--- src/rtl/tetris_key_ctrl.sv ---
`timescale 1ns/1ps
// tetris_key_ctrl: shared scan timebase, press/auto-repeat detection, round-robin arbiter, event FIFO.
// Latency: key sampled at scan tick edge E0, pushed at E1, evt_valid high the cycle after E1.
// Backpressure: evt_valid/evt_ready; a full FIFO holds pend bits, loss only on a pending collision.
//
// Ports: clk, rst_n (async, active-low); key_n[N_KEYS] raw active-low keys;
//   evt_valid/evt_ready handshake with evt_code (key index) and evt_repeat (auto-repeat flag);
//   overflow sticky event-loss flag, cleared by clr_overflow (a new loss wins).
// Optional feature: define KEY_AUTOREPEAT_EN to enable hold counters and auto-repeat events.
module tetris_key_ctrl #(
  parameter int N_KEYS       = 4,
  parameter int SCAN_DIV     = 200,
  parameter int REPEAT_DELAY = 25,
  parameter int REPEAT_RATE  = 5,
  parameter int FIFO_DEPTH   = 4
) (
  input  logic                      clk,
  input  logic                      rst_n,
  input  logic [N_KEYS-1:0]         key_n,
  output logic                      evt_valid,
  input  logic                      evt_ready,
  output logic [$clog2(N_KEYS)-1:0] evt_code,
  output logic                      evt_repeat,
  output logic                      overflow,
  input  logic                      clr_overflow
);

  localparam int CW = $clog2(N_KEYS);
  localparam int SW = $clog2(SCAN_DIV);
  localparam int AW = $clog2(FIFO_DEPTH);
`ifdef KEY_AUTOREPEAT_EN
  localparam int EW = CW + 1;
`else
  localparam int EW = CW;
`endif

  // Shared scan timebase
  logic [SW-1:0] scan_cnt;
  logic          tick;

  assign tick = (scan_cnt == SW'(SCAN_DIV - 1));

  always_ff @(posedge clk or negedge rst_n) begin
    if (!rst_n)    scan_cnt <= '0;
    else if (tick) scan_cnt <= '0;
    else           scan_cnt <= scan_cnt + 1'b1;
  end

  // Sample register. 'armed' marks keys seen released at least once since
  // reset, so a key held through reset does not count as a fresh press.
  logic [N_KEYS-1:0] sample, armed;
  logic [N_KEYS-1:0] press_evt, rep_evt, new_evt, collide, grant_oh, pend;

  always_ff @(posedge clk or negedge rst_n) begin
    if (!rst_n) begin
      sample <= '1;
      armed  <= '0;
    end else if (tick) begin
      sample <= key_n;
      armed  <= armed | key_n;
    end
  end

  assign press_evt = {N_KEYS{tick}} & armed & sample & ~key_n;

`ifdef KEY_AUTOREPEAT_EN
  // Counter value that fires a repeat on the next tick, and the reload that
  // spaces later repeats REPEAT_RATE ticks apart (assumes RATE <= DELAY).
  localparam logic [7:0] DELAY_M1 = 8'(REPEAT_DELAY - 1);
  localparam logic [7:0] RELOAD   = 8'(REPEAT_DELAY - REPEAT_RATE);

  logic [7:0]        hold_cnt [N_KEYS];
  logic [N_KEYS-1:0] rep_flag;

  always_comb begin
    rep_evt = '0;
    for (int i = 0; i < N_KEYS; i++) begin
      rep_evt[i] = tick & armed[i] & ~sample[i] & ~key_n[i] & (hold_cnt[i] == DELAY_M1);
    end
  end

  always_ff @(posedge clk or negedge rst_n) begin
    if (!rst_n) begin
      for (int i = 0; i < N_KEYS; i++) hold_cnt[i] <= '0;
      rep_flag <= '0;
    end else begin
      for (int i = 0; i < N_KEYS; i++) begin
        if (tick) begin
          if (key_n[i] || press_evt[i]) hold_cnt[i] <= '0;
          else if (rep_evt[i])          hold_cnt[i] <= RELOAD;
          else                          hold_cnt[i] <= hold_cnt[i] + 8'd1;
        end
        // A dropped event leaves the pending event's flag untouched.
        if (new_evt[i] && !collide[i]) rep_flag[i] <= rep_evt[i];
      end
    end
  end
`else
  assign rep_evt = '0;
`endif

  assign new_evt = press_evt | rep_evt;
  // Granting key i in the same cycle frees its slot, so that is not a collision.
  assign collide = new_evt & pend & ~grant_oh;

  // Round-robin arbiter: lowest pending index >= rr, else lowest overall.
  logic [CW-1:0] rr, gidx, hi_idx, lo_idx;
  logic          any_hi, any_pend, gnt, can_push, pop, full;
  logic [AW:0]   count;

  always_comb begin
    any_hi   = 1'b0;
    any_pend = 1'b0;
    hi_idx   = '0;
    lo_idx   = '0;
    for (int i = N_KEYS - 1; i >= 0; i--) begin
      if (pend[i]) begin
        any_pend = 1'b1;
        lo_idx   = CW'(i);
      end
      if (pend[i] && (CW'(i) >= rr)) begin
        any_hi = 1'b1;
        hi_idx = CW'(i);
      end
    end
    gidx     = any_hi ? hi_idx : lo_idx;
    gnt      = any_pend & can_push;
    grant_oh = '0;
    for (int i = 0; i < N_KEYS; i++) begin
      grant_oh[i] = gnt && (gidx == CW'(i));
    end
  end

  always_ff @(posedge clk or negedge rst_n) begin
    if (!rst_n) begin
      pend     <= '0;
      rr       <= '0;
      overflow <= 1'b0;
    end else begin
      pend <= (pend & ~grant_oh) | new_evt;
      if (gnt) rr <= (gidx == CW'(N_KEYS - 1)) ? '0 : gidx + 1'b1;
      if (|collide)          overflow <= 1'b1;
      else if (clr_overflow) overflow <= 1'b0;
    end
  end

  // Event FIFO; a push is accepted while full if the head pops in the same cycle.
  logic [EW-1:0] mem [FIFO_DEPTH];
  logic [EW-1:0] push_dat;
  logic [AW-1:0] wr_ptr, rd_ptr;

  assign full      = (count == (AW+1)'(FIFO_DEPTH));
  assign evt_valid = (count != '0);
  assign pop       = evt_valid & evt_ready;
  assign can_push  = !full || pop;

`ifdef KEY_AUTOREPEAT_EN
  assign push_dat   = {rep_flag[gidx], gidx};
  assign evt_repeat = mem[rd_ptr][CW];
`else
  assign push_dat   = gidx;
  assign evt_repeat = 1'b0;
`endif
  assign evt_code = mem[rd_ptr][CW-1:0];

  always_ff @(posedge clk or negedge rst_n) begin
    if (!rst_n) begin
      for (int i = 0; i < FIFO_DEPTH; i++) mem[i] <= '0;
      wr_ptr <= '0;
      rd_ptr <= '0;
      count  <= '0;
    end else begin
      if (gnt) begin
        mem[wr_ptr] <= push_dat;
        wr_ptr      <= wr_ptr + 1'b1;
      end
      if (pop) rd_ptr <= rd_ptr + 1'b1;
      case ({gnt, pop})
        2'b10:   count <= count + 1'b1;
        2'b01:   count <= count - 1'b1;
        default: count <= count;
      endcase
    end
  end

endmodule

--- config.mk ---
export PLATFORM = ihp-sg13g2
export DESIGN_NAME = tetris_key_ctrl
export DESIGN_NICKNAME = d
export VERILOG_FILES = /design/src/rtl/tetris_key_ctrl.sv
export SDC_FILE = /design/constraint.sdc
export NUM_CORES = 1
export LEC_CHECK = 0
export ABC_AREA = 1
export BUFFER_PORTS_ARGS = -buffer_cell sg13g2_buf_2
export CAP_MARGIN = 20
export CORE_ASPECT_RATIO = 1.25
export CORE_UTILIZATION = 60
export CTS_CLUSTER_SIZE = 6
export DETAILED_ROUTE_END_ITERATION = 16
export HOLD_SLACK_MARGIN = 0.1
export PLACE_DENSITY = 0.92
export SLEW_MARGIN = 25
export SYNTH_ARGS = -nofsm -noshare
export SYNTH_HDL_FRONTEND = slang
export SYNTH_SLANG_ARGS = --single-unit
export TNS_END_PERCENT = 30
--- constraint.sdc ---
create_clock -name clk -period 2.95 [get_ports clk]
set_clock_uncertainty 0.2 [all_clocks]
set_input_delay 0.1475 -clock clk [delete_from_list [all_inputs] [get_ports clk]]
set_output_delay 0.1475 -clock clk [all_outputs]
set_load 0.05 [all_outputs]
## Word level (Yosys, flattened, before mapping)

Index checks and enable logic that the tools add are counted.

| storage, ports and cells | value |
|---|---|
| register bits after elaboration | 38 |
| output and inout bits | 5 |

| cells by class | value |
|---|---|
| $lt $le $gt $ge | 6 |
| bitwise gates (word level) | 14 |
| add/subtract/negate cells | 6 |
| multiplexer cells | 26 |
| reductions and logical operators | 15 |
| equal/unequal tests | 7 |

Operators by type and width:

| operator | number |
|---|---|
| 4-bit bitwise AND | 6 |
| 2-bit 2-to-1 mux | 12 |
| 1-bit 2-to-1 mux | 9 |
| 8-bit by 1-bit adder with 8-bit output, second input constant | 1 |
| 8-bit bitwise mux | 1 |
| 8-bit equality test, second input constant | 1 |
| 1-bit logical AND | 8 |
| 8-bit 2-to-1 mux | 1 |
| 4-bit inverter | 2 |
| 4-bit OR | 2 |
| 2-bit by 1-bit adder with 2-bit output, second input constant | 3 |
| 2-bit equality test, second input constant | 3 |
| 3-bit >= comparator, second input constant | 2 |
| 2-bit inverter with 3-bit output | 2 |
| 3-bit case mux with 2 select lines | 1 |
| 2-bit binary-select mux with 2-bit select | 1 |
| 2-bit demux with 2-bit select | 1 |
| 2-bit by 1-bit equality test with 1-bit output, second input constant | 2 |
| 1-bit by 2-bit >= comparator with 1-bit output, first input constant | 2 |
| 2-bit nonzero test | 2 |
| 4-bit OR reduction | 1 |
| 3-bit by 1-bit adder with 3-bit output, second input constant | 1 |
| 3-bit equality test, second input constant | 1 |
| 3-bit by 1-bit < comparator with 1-bit output, second input constant | 1 |
| other kinds (7) | 8 |

## Depth between registers and ports, before layout

Gate-level depths: netlist of the first run.

| logic depth | value |
|---|---|
| word-level depth | 12 |
| depth in mapped cells | 11 |

## Least setup slack after synthesis of the first run

OpenSTA, ideal clock, no wires.

| timing path | value |
|---|---|
| kind | reg-to-reg |
| from | reg count[0] |
| to | reg count[2] |
| setup time | 0.127 ns |
| path slack | 1.650 ns |
| required time | 2.623 ns |
| stages on the path, launching flop included | 7 |
| data arrival time | 0.974 ns |
| cells stage by stage | dfrbpq_1 -> nor2_2 -> nand2_1 -> nand2_1 -> nand2_1 -> a22oi_1 -> xnor2_1 |

| between the ends | value |
|---|---|
| cells in the longest elaborated chain, start to end | 6 |
| elaborated cells on any way between the ends | 12 |
| classes of those cells | add/sub: 2; eq/ne: 3; mux: 1; bitwise: 2; reduce/logical: 4 |

RTL lines:

| item | line | source |
|---|---|---|
| from (decl) | 109 | `logic [AW:0] count;` |
| from (signal assigned) | 179 | `2'b10: count <= count + 1'b1;` |
| from (signal assigned) | 180 | `2'b01: count <= count - 1'b1;` |
| from (signal assigned) | 181 | `default: count <= count;` |
| 3-bit nonzero test (*) | 153 | `assign evt_valid = (count != '0);` |
| named net evt_valid | 20 | `output logic evt_valid,` |
| 1-bit bitwise AND (*) | 154 | `assign pop = evt_valid & evt_ready;` |
| 1-bit logical OR | 155 | `assign can_push = !full \|\| pop;` |
| 1-bit bitwise AND | 127 | `gnt = any_pend & can_push;` |
| 2-bit by 1-bit equality test with 1-bit output / 2-bit equality test (equally long branches) | 178 | `case ({gnt, pop})` |
| 3-bit case mux with 2 select lines / 2-bit nonzero test (equally long branches) | n/a |  |

Mark *: on every way through the listed nets, which the timed path passes. The rest lies on a longest branch.
A chain may end at the register's enable or synchronous reset.

## Worst setup path in the final report of the first run

| timing path | value |
|---|---|
| from | reg scan_cnt[5] |
| to | reg armed[2] |

| between the ends | value |
|---|---|
| cells in the longest elaborated chain, start to end | 1 |

RTL lines:

| item | line | source |
|---|---|---|
| from (decl) | 38 | `logic [SW-1:0] scan_cnt;` |
| from (signal assigned) | 46 | `else scan_cnt <= scan_cnt + 1'b1;` |
| 8-bit equality test | 41 | `assign tick = (scan_cnt == SW'(SCAN_DIV - 1));` |
| to (signal assigned) | 60 | `armed <= armed \| key_n;` |
| to (decl) | 51 | `logic [N_KEYS-1:0] sample, armed;` |

Every way passes these cells.

==> key figures, run 1 <==
Finish
  – P&R area growth vs syn: 14.7%
  – Nets: 250
  – Ant. Diodes: 0
  – Fraction of layout cells with a size suffix above 1: 0.186
  – Post-route cell area: 0.00382 mm^2

Synth
  – Synth area leader: dfrbpq_1
  – Sequential fraction of the synthesis area: 0.559
  – Flops & latches, synth: 38
  – Area contributors post-synth: dfrbpq_1, nand2_1, nor2_1, a21oi_1, inv_1
  – Syn Inst Count: 202
  – Post-synthesis mux area share: 0
  – Commonest cells in the netlist: dfrbpq_1, nand2_1, nor2_1
  – Yosys cell types: 22
  – Share of the synthesized area in the top cell type: 0.559
  – Mapped cell area: 0.00333 mm^2
  – Xor/xnor share of the synthesized area: 0.0436
  – Simple-gate share of the synthesized area: 0.250
  – Synthesized area per cell: 16.5 um^2
  – Post-synth top flop: dfrbpq_1
  – Post-synthesis compound-gate area fraction: 0.0976
  – Largest family of logic cells by synthesized area: simple AND/OR/NAND/NOR gates
  – Count leader, synth: dfrbpq_1
  – Synth Warn #: 1
  – Syn Nets: 210

Detailed routing
  – First-pass detailed-route iteration total: 4
  – Initial DRC Count: 84
  – Vias per inst: 5.52
  – Residual DRC: 0
  – WL final: 4710 um
  – Avg WL per Cell: 19.5 um
  – Detail Route Antenna Nets: 0
  – Via count: 1,337

Clocking
  – Postcts setup bufs: 0
  – CTS Buf Count: 9
  – Clock Root Buffer: buf_4
  – Skew-Pair Late Insertion Delay: 220 ps
  – CTS clk-pin slew, worst paths: 40 ps
  – Max clock buf depth: 2
  – H-tree levels: 3
  – CTS tree: built
  – Sink Count: 38

Min path
  – Worst Min Path Start: armed[0]
  – Worst min path class: reg2reg

Die
  – DIE HEIGHT: 118 um
  – Die width: 102 um
  – Core ar.: 0.00526 mm^2
  – Cell row count: 21
  – IO Pins: 13
  – Initial Util: 0.633
  – Die footprint: 0.0120 mm^2
  – Taps Inserted: 0

Run status
  – Status: completed

Critical path
  – CP startpoint: scan_cnt[5]
  – CP max FO: 7
  – CP Class: reg2reg
  – RR Startpoint: scan_cnt[5]
  – CP Data Arrival Time: 1310 ps
  – Worst EP required: 2850 ps
  – Worst Setup End Kind: flop
  – CP Launch Type: flop

GRT
  – Largest net degree at the start of global routing: 9
  – Vias in the first global route: 1,413
  – Global-route usage over all layers: 0.0615
  – GR Overflow Total: 0
  – Initial antenna violation count: 0
  – First-pass GRT wire length: 8060 um

Placement
  – Post-DP Area: 0.00346 mm^2
  – Placer Congestion: 0.472
  – Count of buffers from port buffering: 11
  – Post-DP HPWL: 3430 um

STA
  – Setup-failing EPs final: 0
  – Slew Viols, Final: 0
  – Worst slew margin: 0.912
  – RSZ-0062 raised after global routing: no
  – Max-fanout violation count: 0
  – Slew @ Worst Pin: 220 ps
  – Period utilization: 0.478
  – Setup TNS: 0 ps
  – Final hold vios: 0
  – Minimum clock period: 1410 ps
  – F_max: 709 MHz

Pwr
  – Leak: 113 nW
  – Maximum vdd drop: 3.09 mV
  – Power density over the cells: 298 mW/mm^2
  – Tot Pwr: 1.14 mW

Run
  – Max_cap viols: 0
==> registers in the layout, indices dropped and copies added (netlist names) <==
name and cells:
scan_cnt 8, pend 4, mem 8, rr 2, wr_ptr 2, count 3
armed 4, rd_ptr 2, sample 4, overflow 1
==> worst max-delay path: stages (launching register included) <==
cell and delay (ps):
dfrbpq_1 210, nand2b_1 90, nor2_1 70, nand2_2 70
inv_1 150, a21o_1 140, dlygate4sd3_1 360
==> report_power, final <==
group / internal (mW) / switching [mW] / total, mW
clock network: 0.114 / 0.114 / 0.228
logic: 0.0582 / 0.0976 / 0.156
registers: 0.733 / 0.0207 / 0.754
==> per-stage QoR <==
| step | instances | setup WS (ps) | util | hold slack (ps) |
|---|---|---|---|---|
| 6_report | 242 | 1540 | 0.726 | 97.7 |
| 5_1_grt | 242 | 1460 | 0.726 | 111 |
| 4_1_cts | 242 | 1560 | 0.726 | 100 |
| 3_5_place_dp | 218 | 1640 | 0.659 | 75.5 |
| 3_3_place_gp | 218 | 1680 | 0.659 | 69.7 |
| 2_1_floorplan | 202 | 1650 | - | 29.0 |
==> timing repair <==
action | in CTS | in global routing
endpoints found under the hold margin | 20 | 0
gates resized for setup | 0 | 0
hold buffers | 13 | 0
==> layout make-up <==
type / instances / area (um^2)
clock buffers: 9 / 131
repair buffers: 30 / 356
fillers: 233 / 1440
clock inverters: 2 / 10.9
multi-input cells: 136 / 1300
tie cells: 1 / 7.26
inverters: 26 / 151
flip-flops and latches: 38 / 1860
==> routing by layer <==
layer,routed length [um],part of all wire,vias up,track usage
Metal1,-,-,751,-
Metal4,188,0.040,0,0
Metal3,1880,0.40,26,0.0885
Metal5,0,0,-,0
Metal2,2640,0.56,560,0.169
==> cells in the final DEF, fill, tap and decap left out, types with 8 or more instances in the layout <==
cell           count
nand3_1            8
dfrbpq_1          38
nor2_1            24
a21o_1             8
a21oi_1           14
dlygate4sd3_1     13
buf_4              9
inv_1             23
buf_2             11
nand2_1           34
==> cell families after synthesis <==
| kind of cell | count (synthesis) |
|---|---|
| other | 1 |
| XOR/XNOR | 10 |
| AO/OA/AOI/OAI | 32 |
| buffers and inverters | 27 |
| AND/OR/NAND/NOR | 94 |
| flip-flops | 38 |
==> worst paths after layout <==
| kind | endpoint | slack, ps | cells after the start |
|---|---|---|---|
| worst min register to register | armed[0] | 100 | 1 |
| worst max register to register | armed[2] | 1540 | 6 |
| min in group asynchronous | scan_cnt[7] | 290 | 2 |
| worst max-delay path | armed[2] | 1540 | 6 |
| max in group asynchronous | mem[4] | 1740 | 4 |
| worst min-delay path | armed[0] | 100 | 1 |
Power figures use the tool's default switching activity.
==> run 2: changes to the inputs <==
--- a/config.mk
+++ b/config.mk
@@ -9,11 +9,11 @@
 export BUFFER_PORTS_ARGS = -buffer_cell sg13g2_buf_2
 export CAP_MARGIN = 20
 export CORE_ASPECT_RATIO = 1.25
-export CORE_UTILIZATION = 60
+export CORE_UTILIZATION = 59
 export CTS_CLUSTER_SIZE = 6
 export DETAILED_ROUTE_END_ITERATION = 16
 export HOLD_SLACK_MARGIN = 0.1
-export PLACE_DENSITY = 0.92
+export PLACE_DENSITY = 0.91
 export SLEW_MARGIN = 25
 export SYNTH_ARGS = -nofsm -noshare
 export SYNTH_HDL_FRONTEND = slang
==> constraint.sdc (replaced) <==
create_clock -name clk -period 1.4 [get_ports clk]
set_clock_uncertainty 0.2 [all_clocks]
set_input_delay 0.07 -clock clk [delete_from_list [all_inputs] [get_ports clk]]
set_output_delay 0.07 -clock clk [all_outputs]
set_load 0.05 [all_outputs]
==> key figures, run 2 (same netlist as run 1, synthesis figures left out) <==
Critical path
  – CP Class: reg2reg (unchanged)
  – CP Launch Type: flop (unchanged)
  – Most frequent CP cell: inv_1
  – Buf/Inv on CP: 3 (was 2)
  – Worst path max stage delay: 210 ps (was 360 ps)
  – CP startpoint: pend[3] (was scan_cnt[5])
  – Worst EP required: 1300 ps (was 2850 ps)
  – Worst Setup End Kind: flop (unchanged)
  – Crit-path leading delay family: simple AND/OR/NAND/NOR gates (was buffers and inverters)
  – CP max FO: 5 (was 7)
  – CP Data Arrival Time: 1160 ps (was 1310 ps)
  – Crit-path cells: inv_1, nand2_1, nor2_2, inv_1, nand2_2, buf_2, nor3_2, nor2_1, a21oi_1 (was nand2b_1, nor2_1, nand2_2, inv_1, a21o_1, dlygate4sd3_1)
  – CP max-delay cell: dfrbpq_1 (was dlygate4sd3_1)
  – RR Startpoint: pend[3] (was scan_cnt[5])

STA
  – Period utilization: 0.900 (was 0.478)
  – Setup-failing EPs final: 0 (unchanged)
  – Max-fanout violation count: 0 (unchanged)
  – F_max: 794 MHz (was 709 MHz)
  – Minimum clock period: 1260 ps (was 1410 ps)
  – Setup TNS: 0 ps (unchanged)
  – Slew @ Worst Pin: 223 ps (was 220 ps)
  – Slew Viols, Final: 0 (unchanged)
  – RSZ-0062 raised after global routing: no (unchanged)
  – Final hold vios: 0 (unchanged)
  – Worst slew margin: 0.911 (was 0.912)
  – Hold_ws: 99.4 ps (was 97.7 ps)

Die
  – IO Pins: 13 (unchanged)
  – Initial Util: 0.628 (was 0.633)
  – Taps Inserted: 0 (unchanged)
  – Core ar.: 0.00530 mm^2 (was 0.00526 mm^2)
  – Die width: 102 um (about the same)
  – Cell row count: 21 (unchanged)
  – Die footprint: 0.0122 mm^2 (was 0.0120 mm^2)
  – DIE HEIGHT: 119 um (was 118 um)

GRT
  – First-pass GRT wire length: 8320 um (was 8060 um)
  – GR Overflow Total: 0 (unchanged)
  – Initial antenna violation count: 0 (unchanged)
  – Vias in the first global route: 1,454 (was 1,413)
  – Largest net degree at the start of global routing: 9 (unchanged)
  – Global-route usage over all layers: 0.0641 (was 0.0615)

Finish
  – Commonest non-fill, non-tap cells in the layout: dfrbpq_1, nand2_1, nor2_1, inv_1 (was dfrbpq_1, nand2_1, nor2_1, inv_1, a21oi_1)
  – Top Registers: mem: 8 flops, scan_cnt: 8 flops (unchanged)
  – P&R area growth vs syn: 15.9% (was 14.7%)
  – Nets: 254 (was 250)
  – Ant. Diodes: 0 (unchanged)
  – Filler cell count: 226 (was 233)
  – Commonest non-fill, non-tap cell in the layout: dfrbpq_1 (unchanged)
  – Fraction of layout cells with a size suffix above 1: 0.187 (was 0.186)

Run status
  – Status: completed (unchanged)

Detailed routing
  – First-pass detailed-route iteration total: 4 (unchanged)
  – Initial DRC Count: 83 (was 84)
  – WL final: 4900 um (was 4710 um)
  – Via count: 1,417 (was 1,337)
  – Detail Route Antenna Nets: 0 (unchanged)
  – Vias per inst: 5.76 (was 5.52)
  – Residual DRC: 0 (unchanged)
  – Avg WL per Cell: 19.9 um (was 19.5 um)

Min path
  – Worst Min Path Start: count[0] (was armed[0])
  – Worst min path class: reg2reg (unchanged)

Placement
  – Count of buffers from port buffering: 11 (unchanged)
  – Placer Congestion: 0.471 (was 0.472)
  – Post-DP HPWL: 3520 um (was 3430 um)

Pwr
  – Power density over the cells: 624 mW/mm^2 (was 298 mW/mm^2)
  – Leak: 116 nW (was 113 nW)
  – Maximum vdd drop: 9.64 mV (was 3.09 mV)

Run
  – Max_cap viols: 0 (unchanged)

Clocking
  – Clock Root Buffer: buf_4 (unchanged)
  – CTS Buf Count: 9 (unchanged)
  – Skew-Pair Late Insertion Delay: 230 ps (was 220 ps)
  – CTS clk-pin slew, worst paths: 40 ps (about the same)
  – CTS resizes: 0 (unchanged)
  – CTS tree: built (unchanged)
  – Max clock buf depth: 2 (unchanged)
  – Sink Count: 38 (unchanged)
  – H-tree levels: 3 (unchanged)
-- run 2: layer usage --
layer	GRT usage	wire, um
Metal2	0.185	2730
Metal3	0.0832	1910
Metal4	0.00494	259
Metal5	0	0
-- run 2: final timing paths --
check | slack [ps] | cells past startpoint | to
max reg2reg | 140 | 9 | mem[5]
max | 140 | 9 | mem[5]
min | 100 | 1 | count[0]
max in group asynchronous | 460 | 3 | overflow
min reg2reg | 100 | 1 | count[0]
min in group asynchronous | 240 | 2 | sample[3]
-- run 2: cell type report --
| cell class | instances | area (um^2) | area share |
|---|---|---|---|
| multi-input combinational | 136 | 1300 | 0.337 |
| timing repair buffer | 34 | 396 | 0.103 |
| clock buffer | 9 | 131 | 0.0339 |
| sequential | 38 | 1860 | 0.483 |
| inverter | 26 | 151 | 0.0390 |
| tie | 1 | 7.26 | 0.00188 |
| clock inverter | 2 | 10.9 | 0.00282 |
-- run 2: through the flow --
step | utilization | instance area [um^2] | worst slack (ps) | total power, mW | cells
floorplan | - | 3330 | 99.6 | 1.83 | 202
global placement | 0.657 | 3480 | 183 | 1.92 | 220
detailed placement | 0.657 | 3480 | 151 | 1.92 | 220
CTS | 0.727 | 3850 | 139 | 2.41 | 245
global route | 0.728 | 3860 | 17.6 | 2.50 | 246
finish | 0.728 | 3860 | 140 | 2.41 | 246
-- run 2: power breakdown --
| group | total (mW) | switching, mW | internal, mW |
|---|---|---|---|
| registers | 1.59 | 0.0450 | 1.54 |
| logic | 0.331 | 0.208 | 0.123 |
| clock network | 0.485 | 0.246 | 0.240 |
-- run 2: repair_timing --
item	CTS	global route
setup buffers	0	1
endpoints found under the setup margin	0	1
endpoints found under the hold margin	32	0
hold buffers	14	0
==> run 3: changes to the inputs <==
--- a/config.mk
+++ b/config.mk
@@ -13,6 +13,7 @@
 export CTS_CLUSTER_SIZE = 6
 export DETAILED_ROUTE_END_ITERATION = 16
 export HOLD_SLACK_MARGIN = 0.1
+export MAX_ROUTING_LAYER = Metal4
 export PLACE_DENSITY = 0.91
 export SLEW_MARGIN = 25
 export SYNTH_ARGS = -nofsm -noshare
==> key figures, run 3 (same netlist as run 1, synthesis figures left out) <==
GRT
  – GR Overflow Total: 0 (unchanged)
  – First-pass GRT wire length: 8340 um (was 8320 um)
  – Initial antenna violation count: 0 (unchanged)
  – Global-route usage over all layers: 0.0901 (was 0.0641)
  – Vias in the first global route: 1,461 (was 1,454)
  – Largest net degree at the start of global routing: 9 (unchanged)

Detailed routing
  – Metal4 wire len: 267 um (was 259 um)
  – Vias per inst: 5.75 (was 5.76)
  – First-pass detailed-route iteration total: 4 (unchanged)
  – Via count: 1,414 (was 1,417)
  – Avg WL per Cell: 19.9 um (about the same)
  – Detail Route Antenna Nets: 0 (unchanged)
  – Initial DRC Count: 92 (was 83)
  – Residual DRC: 0 (unchanged)
  – WL Metal2: 2720 um (was 2730 um)
  – Metal3 routed WL: 1910 um (about the same)
  – WL final: 4900 um (about the same)

Clocking
  – Sink Count: 38 (unchanged)
  – H-tree levels: 3 (unchanged)
  – Clock Root Buffer: buf_4 (unchanged)
  – Max clock buf depth: 2 (unchanged)
  – CTS Buf Count: 9 (unchanged)
  – CTS tree: built (unchanged)
  – CTS clk-pin slew, worst paths: 40 ps (about the same)
  – Skew-Pair Late Insertion Delay: 230 ps (about the same)

Critical path
  – Worst Setup End Kind: flop (unchanged)
  – Worst EP required: 1300 ps (about the same)
  – CP Class: reg2reg (unchanged)
  – CP Data Arrival Time: 1160 ps (about the same)
  – Most frequent CP cell: inv_1 (unchanged)
  – Worst path max stage delay: 210 ps (about the same)
  – CP max-delay cell: dfrbpq_1 (unchanged)
  – R2R cell count: 9 (unchanged)
  – CP Launch Type: flop (unchanged)
  – Crit-path cells: inv_1, nand2_1, nor2_2, inv_1, nand2_2, buf_2, nor3_2, nor2_1, a21oi_1 (unchanged)
  – CP max FO: 5 (unchanged)

STA
  – Minimum clock period: 1260 ps (about the same)
  – Max-fanout violation count: 0 (unchanged)
  – Hold_ws: 97.9 ps (was 99.4 ps)
  – Slew Viols, Final: 0 (unchanged)
  – Setup-failing EPs final: 0 (unchanged)
  – F_max: 794 MHz (about the same)
  – Post-route setup slack: 140 ps (about the same)
  – Slew @ Worst Pin: 223 ps (about the same)
  – Period utilization: 0.900 (about the same)
  – Worst slew margin: 0.911 (about the same)
  – Setup TNS: 0 ps (unchanged)
  – RSZ-0062 raised after global routing: no (unchanged)
  – Final hold vios: 0 (unchanged)

Die
  – Core ar.: 0.00530 mm^2 (unchanged)
  – Die width: 102 um (unchanged)
  – DIE HEIGHT: 119 um (unchanged)
  – Taps Inserted: 0 (unchanged)
  – Initial Util: 0.628 (unchanged)
  – Die footprint: 0.0122 mm^2 (unchanged)
  – Cell row count: 21 (unchanged)
  – IO Pins: 13 (unchanged)

Finish
  – Multi-input logic area: 0.00130 mm^2 (unchanged)
  – Ant. Diodes: 0 (unchanged)
  – Filler cell count: 226 (unchanged)
  – Nets: 254 (unchanged)
  – Layout Utilization: 0.728 (unchanged)
  – Post-route cell area: 0.00386 mm^2 (unchanged)
  – Fraction of layout cells with a size suffix above 1: 0.187 (unchanged)
  – Commonest non-fill, non-tap cell in the layout: dfrbpq_1 (unchanged)
  – FF/Latch Area: 0.00186 mm^2 (unchanged)
  – Commonest non-fill, non-tap cells in the layout: dfrbpq_1, nand2_1, nor2_1, inv_1 (unchanged)
  – Top Registers: mem: 8 flops, scan_cnt: 8 flops (unchanged)
  – P&R area growth vs syn: 15.9% (unchanged)

Placement
  – Post-DP Area: 0.00348 mm^2 (unchanged)
  – Post-DP HPWL: 3520 um (unchanged)
  – Count of buffers from port buffering: 11 (unchanged)
  – Placer Congestion: 0.579 (was 0.471)
  – Placement Setup Slack: 151 ps (unchanged)

Run status
  – Status: completed (unchanged)

Pwr
  – Power density over the cells: 623 mW/mm^2 (was 624 mW/mm^2)
  – Maximum vdd drop: 9.64 mV (about the same)
  – Leak: 116 nW (unchanged)

Min path
  – Hold depth: 1 (unchanged)
  – Worst min path class: reg2reg (unchanged)

Run
  – Max_cap viols: 0 (unchanged)
## run 3: cell counts in the layout (fill, tap and decap cells not counted)
Identical to the previous run, type by type.
## run 3: final timing paths
check / start / end / slack, ps
hold reg to reg: scan_cnt[4] / scan_cnt[4] / 100
setup / recovery: pend[3] / mem[5] / 140
max in group asynchronous: rst_n / overflow / 460
hold / removal: scan_cnt[4] / scan_cnt[4] / 100
min in group asynchronous: rst_n / sample[3] / 240
setup reg to reg: pend[3] / mem[5] / 140
## run 3: critical path, delay by kind of cell (launching register included)
| family | cells | cell delay, ps |
|---|---|---|
| AND/OR/NAND/NOR | 5 | 410 |
| buffers and inverters | 3 | 230 |
| flip-flops | 1 | 210 |
| AO/OA/AOI/OAI | 1 | 80 |
## run 3: repair_timing
item                                    4_1_cts  5_1_grt
endpoints found under the setup margin        0        1
hold buffers                                 14        0
setup buffers                                 0        1
resized for setup                             0        0
endpoints found under the hold margin        32        0
## run 3: area by class of cell
type,count,share of cell area
flip-flops and latches,38,0.483
multi-input cells,136,0.337
clock inverters,2,0.00282
clock buffers,9,0.0339
repair buffers,34,0.103
inverters,26,0.0390
tie cells,1,0.00188
## run 3: power breakdown
part,switching [mW],internal [mW]
clock network,0.245,0.240
logic,0.208,0.123
registers,0.0451,1.54
## run 3: routing by layer
layer	share of wire	up-vias	GRT usage
Metal3	0.39	35	0.0832
Metal4	0.055	0	0.00494
Metal2	0.56	620	0.185
Metal5	0	-	-
Metal1	-	759	-
## run 3: metrics by stage
| stage | total power, mW | cells |
|---|---|---|
| finish | 2.40 | 246 |
| global route | 2.50 | 246 |
| CTS | 2.41 | 245 |
| detailed placement | 1.92 | 220 |
| global placement | 1.92 | 220 |
| floorplan | 1.83 | 202 |
